===== config.mk =====
export PLATFORM = ihp-sg13g2
export DESIGN_NAME = ks_poly_string
export DESIGN_NICKNAME = d
export VERILOG_FILES = /design/src/rtl/ks_poly_string_pkg.sv /design/src/rtl/ks_voice_dp.sv /design/src/rtl/ks_poly_string.sv
export SDC_FILE = /design/constraint.sdc
export NUM_CORES = 2
export LEC_CHECK = 0
export BUFFER_PORTS_ARGS = -buffer_cell sg13g2_buf_2
export CAP_MARGIN = 20
export CORE_ASPECT_RATIO = 0.8
export CORE_MARGIN = 30
export CORE_UTILIZATION = 40
export DETAILED_ROUTE_END_ITERATION = 10
export PLACE_DENSITY_LB_ADDON = 0.1
export SYNTH_ARGS = -nofsm -noshare
export SYNTH_HDL_FRONTEND = slang
export SYNTH_SLANG_ARGS = --single-unit

===== constraint.sdc =====
create_clock -name clk_i -period 6.22 [get_ports clk_i]
set_input_delay 0.311 -clock clk_i [delete_from_list [all_inputs] [get_ports clk_i]]
set_output_delay 0.311 -clock clk_i [all_outputs]
set_load 0.01 [all_outputs]

===== src/rtl/ks_poly_string_pkg.sv =====
// Shared types and helpers for the polyphonic Karplus-Strong string engine.
package ks_pkg;

  typedef enum logic [1:0] {
    ST_IDLE = 2'd0,
    ST_PROC = 2'd1,
    ST_MIX  = 2'd2
  } ks_state_e;

  // Three-level excitation derived from the external noise bits.
  typedef enum logic [1:0] {
    NOISE_ZERO = 2'd0,
    NOISE_NEG  = 2'd1,
    NOISE_POS  = 2'd2
  } ks_noise_e;

  function automatic ks_noise_e noise_level(input logic [1:0] prbs);
    ks_noise_e lvl;
    lvl = NOISE_ZERO;
    if (prbs[1]) lvl = prbs[0] ? NOISE_POS : NOISE_NEG;
    return lvl;
  endfunction

  // Clamp a wide signed value into a dw-bit signed range.
  function automatic logic signed [31:0] saturate(input logic signed [31:0] v,
                                                  input int unsigned dw);
    logic signed [31:0] hi;
    logic signed [31:0] lo;
    logic signed [31:0] r;
    hi = (32'sd1 <<< (dw - 1)) - 32'sd1;
    lo = -(32'sd1 <<< (dw - 1));
    r  = v;
    if (v > hi) r = hi;
    else if (v < lo) r = lo;
    return r;
  endfunction

endpackage


===== src/rtl/ks_voice_dp.sv =====
// Per-voice loop arithmetic: two-tap average, noise, rounding, optional decay, saturation.
// Optional decay term is enabled by defining KS_POLY_DECAY_EN.
module ks_voice_dp
  import ks_pkg::*;
#(
  parameter int unsigned DATA_WIDTH  = 8,
  parameter int unsigned FRAC_BITS   = 4,
  parameter int unsigned DECAY_SHIFT = 6
) (
  input  logic signed [DATA_WIDTH-1:0] x,
  input  logic signed [DATA_WIDTH-1:0] x_prev,
  input  logic                         burst_active,
  input  logic [1:0]                   prbs,
  output logic signed [DATA_WIDTH-1:0] y_c
);

`ifdef KS_POLY_DECAY_EN
  localparam bit DECAY_ON = 1'b1;
`else
  localparam bit DECAY_ON = 1'b0;
`endif

  localparam logic signed [31:0] S_MAX = (32'sd1 <<< (DATA_WIDTH - 1)) - 32'sd1;
  localparam logic signed [31:0] S_MIN = -(32'sd1 <<< (DATA_WIDTH - 1));
  localparam logic signed [31:0] RND   = 32'sd1 <<< (FRAC_BITS - 1);

  logic signed [31:0] avg_c;
  logic signed [31:0] noise_c;
  logic signed [31:0] acc_c;
  logic signed [31:0] sat_c;

  // Fixed-point update; the sum is rescaled to integer samples before clamping.
  always_comb begin
    avg_c   = ((32'(x) + 32'(x_prev)) <<< FRAC_BITS) >>> 1;
    noise_c = '0;
    if (burst_active) begin
      case (noise_level(prbs))
        NOISE_NEG: noise_c = S_MIN <<< FRAC_BITS;
        NOISE_POS: noise_c = S_MAX <<< FRAC_BITS;
        default:   noise_c = '0;
      endcase
    end
    acc_c = avg_c + noise_c + RND;
    if (DECAY_ON) acc_c = acc_c - (acc_c >>> DECAY_SHIFT);
    sat_c = saturate(acc_c >>> FRAC_BITS, DATA_WIDTH);
    y_c   = DATA_WIDTH'(sat_c);
  end

endmodule


===== src/rtl/ks_poly_string.sv =====
// Time-multiplexed Karplus-Strong string bank: one voice per cycle, summed mix per tick.
// Build option KS_POLY_DECAY_EN adds per-update decay inside ks_voice_dp.
module ks_poly_string
  import ks_pkg::*;
#(
  parameter int unsigned NUM_VOICES  = 4,
  parameter int unsigned MAX_LENGTH  = 64,
  parameter int unsigned DATA_WIDTH  = 8,
  parameter int unsigned FRAC_BITS   = 4,
  parameter int unsigned DECAY_SHIFT = 6
) (
  input  logic                                            clk_i,
  input  logic                                            rst_i,
  input  logic                                            sample_tick_i,
  input  logic                                            freeze_i,
  input  logic                                            pluck_valid_i,
  output logic                                            pluck_ready_o,
  input  logic [$clog2(NUM_VOICES)-1:0]                   pluck_voice_i,
  input  logic [$clog2(MAX_LENGTH):0]                     pluck_period_i,
  input  logic [1:0]                                      prbs_data_i,
  output logic signed [DATA_WIDTH+$clog2(NUM_VOICES)-1:0] mix_o,
  output logic                                            mix_valid_o,
  output logic [NUM_VOICES-1:0]                           voice_active_o,
  output logic                                            overrun_o
);

  localparam int unsigned VOICE_W = $clog2(NUM_VOICES);
  localparam int unsigned PTR_W   = $clog2(MAX_LENGTH);
  localparam int unsigned PER_W   = PTR_W + 1;
  localparam int unsigned MIX_W   = DATA_WIDTH + VOICE_W;
  localparam int unsigned DEPTH   = NUM_VOICES * MAX_LENGTH;
  localparam int unsigned ADDR_W  = $clog2(DEPTH);

  ks_state_e state_q, state_d;
  logic [VOICE_W-1:0] idx_q, idx_d;

  logic tick_accept_c, overrun_c, proc_en_c, mix_load_c, pluck_fire_c, commit_c;

  logic [PTR_W-1:0]             ptr_q    [NUM_VOICES];
  logic signed [DATA_WIDTH-1:0] xprev_q  [NUM_VOICES];
  logic [PER_W-1:0]             period_q [NUM_VOICES];
  logic [PER_W-1:0]             burst_q  [NUM_VOICES];
  logic [NUM_VOICES-1:0]        lap_q;
  logic signed [DATA_WIDTH-1:0] mem      [DEPTH];
  logic signed [MIX_W-1:0]      acc_q;

  logic [PTR_W-1:0]             ptr_cur_c;
  logic [ADDR_W-1:0]            addr_c;
  logic signed [DATA_WIDTH-1:0] x_c, y_c, contrib_c;
  logic [PER_W-1:0]             period_clamp_c;
  logic                         wrap_c;

  // Round sequencing: IDLE waits for a tick, PROC walks the voices, MIX publishes.
  always_comb begin
    state_d       = state_q;
    idx_d         = idx_q;
    tick_accept_c = 1'b0;
    overrun_c     = 1'b0;
    proc_en_c     = 1'b0;
    mix_load_c    = 1'b0;
    case (state_q)
      ST_IDLE: begin
        if (sample_tick_i) begin
          tick_accept_c = 1'b1;
          idx_d         = '0;
          state_d       = ST_PROC;
        end
      end
      ST_PROC: begin
        overrun_c = sample_tick_i;
        proc_en_c = 1'b1;
        if (idx_q == VOICE_W'(NUM_VOICES - 1)) state_d = ST_MIX;
        else idx_d = VOICE_W'(idx_q + 1'b1);
      end
      ST_MIX: begin
        overrun_c  = sample_tick_i;
        mix_load_c = 1'b1;
        state_d    = ST_IDLE;
      end
      default: state_d = ST_IDLE;
    endcase
  end

  // Ring access for the voice in flight; unwritten laps read as silence.
  always_comb begin
    pluck_fire_c = pluck_valid_i & pluck_ready_o;
    ptr_cur_c    = ptr_q[idx_q];
    addr_c       = ADDR_W'(idx_q) * ADDR_W'(MAX_LENGTH) + ADDR_W'(ptr_cur_c);
    x_c          = lap_q[idx_q] ? mem[addr_c] : '0;
    contrib_c    = freeze_i ? xprev_q[idx_q] : y_c;
    commit_c     = proc_en_c & ~freeze_i;
    wrap_c       = (PER_W'(ptr_cur_c) + PER_W'(1)) >= period_q[idx_q];
    if (pluck_period_i < PER_W'(2))               period_clamp_c = PER_W'(2);
    else if (pluck_period_i > PER_W'(MAX_LENGTH)) period_clamp_c = PER_W'(MAX_LENGTH);
    else                                          period_clamp_c = pluck_period_i;
  end

  ks_voice_dp #(
    .DATA_WIDTH (DATA_WIDTH),
    .FRAC_BITS  (FRAC_BITS),
    .DECAY_SHIFT(DECAY_SHIFT)
  ) u_voice_dp (
    .x           (x_c),
    .x_prev      (xprev_q[idx_q]),
    .burst_active(voice_active_o[idx_q]),
    .prbs        (prbs_data_i),
    .y_c         (y_c)
  );

  always_ff @(posedge clk_i) begin
    if (rst_i) begin
      state_q        <= ST_IDLE;
      idx_q          <= '0;
      pluck_ready_o  <= 1'b1;
      mix_o          <= '0;
      mix_valid_o    <= 1'b0;
      overrun_o      <= 1'b0;
      acc_q          <= '0;
      voice_active_o <= '0;
      lap_q          <= '0;
      for (int v = 0; v < NUM_VOICES; v++) begin
        ptr_q[v]    <= '0;
        xprev_q[v]  <= '0;
        period_q[v] <= PER_W'(2);
        burst_q[v]  <= '0;
      end
    end else begin
      state_q       <= state_d;
      idx_q         <= idx_d;
      pluck_ready_o <= (state_d == ST_IDLE);
      mix_valid_o   <= mix_load_c;
      overrun_o     <= overrun_c;
      if (tick_accept_c) acc_q <= '0;
      if (proc_en_c)     acc_q <= acc_q + MIX_W'(contrib_c);
      if (mix_load_c)    mix_o <= acc_q;
      if (commit_c) begin
        xprev_q[idx_q] <= y_c;
        if (wrap_c) begin
          ptr_q[idx_q] <= '0;
          lap_q[idx_q] <= 1'b1;
        end else begin
          ptr_q[idx_q] <= PTR_W'(ptr_cur_c + 1'b1);
        end
        if (burst_q[idx_q] != '0) begin
          burst_q[idx_q] <= PER_W'(burst_q[idx_q] - 1'b1);
          if (burst_q[idx_q] == PER_W'(1)) voice_active_o[idx_q] <= 1'b0;
        end
      end
      // A pluck restarts the voice: fresh lap, new length, new burst.
      if (pluck_fire_c) begin
        period_q[pluck_voice_i]       <= period_clamp_c;
        burst_q[pluck_voice_i]        <= period_clamp_c;
        ptr_q[pluck_voice_i]          <= '0;
        lap_q[pluck_voice_i]          <= 1'b0;
        voice_active_o[pluck_voice_i] <= 1'b1;
      end
    end
  end

  always_ff @(posedge clk_i) begin
    if (commit_c && !rst_i) mem[addr_c] <= y_c;
  end

endmodule


==> flow_summary.yaml <==
synthesis:
  synth_area_per_cell_um2: 18.9
  synth_top_cell_by_area: "dfrbpq_1"
  synth_xor_area_share_pct: 0.211
  seq_area_frac_synth_pct: 55.9
  ys.flop_type: "dfrbpq_1"
  netlist_instances: 10209
  synth.mux.area_fraction_pct: 11.0
  synth_compound_area_share_pct: 12.1
  synth_comb_area_leader: "simple AND/OR/NAND/NOR gates"
  synth_top_area_share_pct: 55.9
  synth_area_um2: 193000
  synth_simple_gate_area_share_pct: 14.2
  netlist_top_cells_area: "dfrbpq_1, mux4_1, o21ai_1"
  netlist-cell-type-count: 39
  synth_warnings: 1
  ys_seq_elements: 2197
clock_tree:
  numCtsBuffers: 348
  clk_pin_slew_ns: 0.03
  clk_latency_ns: 0.47
  cts_buffer_depth: 4
  clockRootBuffer: "buf_16"
  cts_max_level: 6
  clock_sinks: 2197
  cts_tree: "built"
die:
  die_x_um: 836
  start_util_pct: 40.1
  nWellTaps: 0
  die_y_um: 681
  die-area_um2: 569000
  ios: 33
  rows: 164
  coreArea_um2: 481000
hold_path:
  min-delay-start: "pluck_valid_i"
  min_path_type: "input pin to register"
timing:
  fmax_ghz: 0.167
  skew_ns: 0.0220
  period_needed_ns: 5.99
  hold_viol: 0
  timing.hold.ws_ns: 0.216
  slew_headroom_pct: 50.5
  min_period_over_period_pct: 96.3
  worst_pin_slew_ns: 1.24
  drv_fanout: 1
  setup_viol: 0
  drv_slew: 0
  setup_ws_ns: 0.228
route:
  drc: 0
  dr.first_iter.drc_count: 5229
  antenna_left: 0
  metal4_length_um: 24400
  top_layer: "Metal5"
  dr.pass1.iters: 5
  drt-metal2-wl_um: 238000
  route.metal3.wl_um: 263000
  totalWireLength_um: 537000
  vias_per_cell: 6.30
  wl_per_cell_um: 41.2
  vias: 82072
worst_setup_path:
  cpPeakStageDelay_ns: 0.64
  cp.arrival_ns: 6.32
  slowest_stage: "nand4_1"
  critPathMostFrequentCell: "a21oi_1"
  cp_data_required_time_ns: 6.55
  cp_max_fo: 8
  critPathCaptureType: "register"
  critical_path_class: "register to register"
  crit_family: "simple AND/OR/NAND/NOR gates"
  critPathLaunchType: "register"
  crit_buf_inv: 4
pwr:
  irDropWorstVdd_uv: 10500
  p_switching_w: 0.00536
  p_total_w: 0.0341
  comb_power_share_pct: 2.9
  p_per_area_nw_per_um2: 151
  p_int_w: 0.0287
  p_sw_share_pct: 15.7
  pwr-share-seq_pct: 56.3
  power_frac_clock_pct: 40.8
  leakagePower_nw: 17200
status:
  violations: "max-fanout violations"
  status: "finished, violations left"
finish:
  multi_input_area_um2: 72200
  stdcell_count: 13028
  fillers: 27491
  final_nets: 12991
  syn2layout_area_growth_pct: 17.3
  drive_above_1_share_pct: 4.98
  register_area_um2: 108000
grt:
  track_usage_pct: 11.7
  grt-ovfl-total: 0
  grt_pass1_wl_um: 739000
  grt_max_degree: 9
  antenna_found_initial: 3
  first_global_vias: 83057
placed_design:
  place_hpwl_um: 430000
  place_inst: 12590
  portBuffers: 32
  place_congestion: 0.569
  post-place-ws_ns: -0.376
job:
  max_cap_viol_count: 0
==> worst min-delay path, stage by stage <==
cell	delay, ns
buf_2	0.06
and4_1	0.15
nand2_1	0.06
a21oi_1	0.05
==> cells in the mapped netlist (all sizes together) (6+ instances only) <==
library cell  instances
and4                 31
nor4                 36
a21oi               876
nor2b                43
nand2              1745
xor2                  6
nor2               1092
dfrbpq             2197
nand3b               16
nand2b              109
a221oi               27
mux4                486
a22oi               159
o21ai              1411
and3                 24
xnor2                22
a21o                 28
or2                  37
or4                  11
and2                 56
buf                1254
nand4                76
mux2                144
or3                   8
nor3                 76
nand3               140
inv                  98
==> what timing repair did <==
item,CTS,global route
setup endpoints to repair,1019,927
setup buffers,2,26
endpoints found under the hold margin,17,0
hold buffers,7,0
pin swaps,2,12
gates resized for setup,4,15
==> per-stage QoR <==
stage | setup TNS, ns | cell area (um2) | utilization (%)
after floorplan | 0 | 209000 | -
after global placement | -242.91 | 207000 | 43.2
after detailed placement | -148.76 | 207000 | 43.2
after CTS | 0 | 226000 | 46.9
after global routing | -0.00709 | 226000 | 47.0
final | 0 | 226000 | 47.0
==> registers in the layout, summed over array words and instances, names as in the netlist, named ones only <==
name and count:
lap_q 4, period_q 28, overrun_o 1, burst_q 28, mix_o 10, voice_active_o 4
acc_q 10, xprev_q 32, idx_q 2, mem 2048, ptr_q 24, mix_valid_o 1
pluck_ready_o 1, state_q 2
==> metal layers <==
metal,vias up,GRT usage (%)
Metal5,-,0.730
Metal4,221,0.797
Metal3,2300,21.2
Metal2,38973,24.3
Metal1,40578,-
==> layout by cell type (no fill, tap or decap), types with 31 or more instances in the layout <==
| cell type | count |
|---|---|
| a21oi_1 | 870 |
| a22oi_1 | 159 |
| and2_1 | 55 |
| buf_1 | 1249 |
| buf_16 | 396 |
| buf_2 | 163 |
| buf_4 | 31 |
| dfrbpq_1 | 2197 |
| inv_1 | 98 |
| mux2_1 | 143 |
| mux4_1 | 486 |
| nand2_1 | 1743 |
| nand2b_1 | 109 |
| nand3_1 | 140 |
| nand4_1 | 76 |
| nor2_1 | 1083 |
| nor2b_1 | 41 |
| nor3_1 | 68 |
| o21ai_1 | 1411 |
| or2_1 | 37 |
| tiehi | 2197 |
==> power by group through the flow <==
stage	clock network (W)	registers [W]	logic [W]
final	0.0139	0.0192	0.00100
after global routing	0.0144	0.0192	0.00109
after CTS	0.0139	0.0192	0.000972
after detailed placement	0	0.0194	0.000968
after global placement	0	0.0194	0.000966
after floorplan	0	0.0193	0.000719
==> logic make-up after synthesis <==
family,count (synthesis)
AND/OR/NAND/NOR,3500
AO/OA/AOI/OAI,2501
flip-flops,2197
buffers and inverters,1352
multiplexers,630
XOR/XNOR,28
other,1
==> cell type report <==
| class | count | share of cell area (%) |
|---|---|---|
| Clock buffer | 394 | 7.90 |
| Inverter | 98 | 0.236 |
| Antenna cell | 9 | 0.0217 |
| Tie cell | 2197 | 7.06 |
| Sequential cell | 2197 | 47.6 |
| Multi-Input combinational cell | 6659 | 31.9 |
| Timing Repair Buffer | 1474 | 5.20 |
==> final timing paths <==
path / to / slack (ns) / cells after the start
setup / recovery: acc_q[8] / 0.23 / 27
hold reg to reg: mem[166][5] / 0.28 / 2
setup reg to reg: acc_q[8] / 0.23 / 27
hold / removal: period_q[3][3] / 0.22 / 4
No activity file was read; power rests on OpenSTA's default activity.
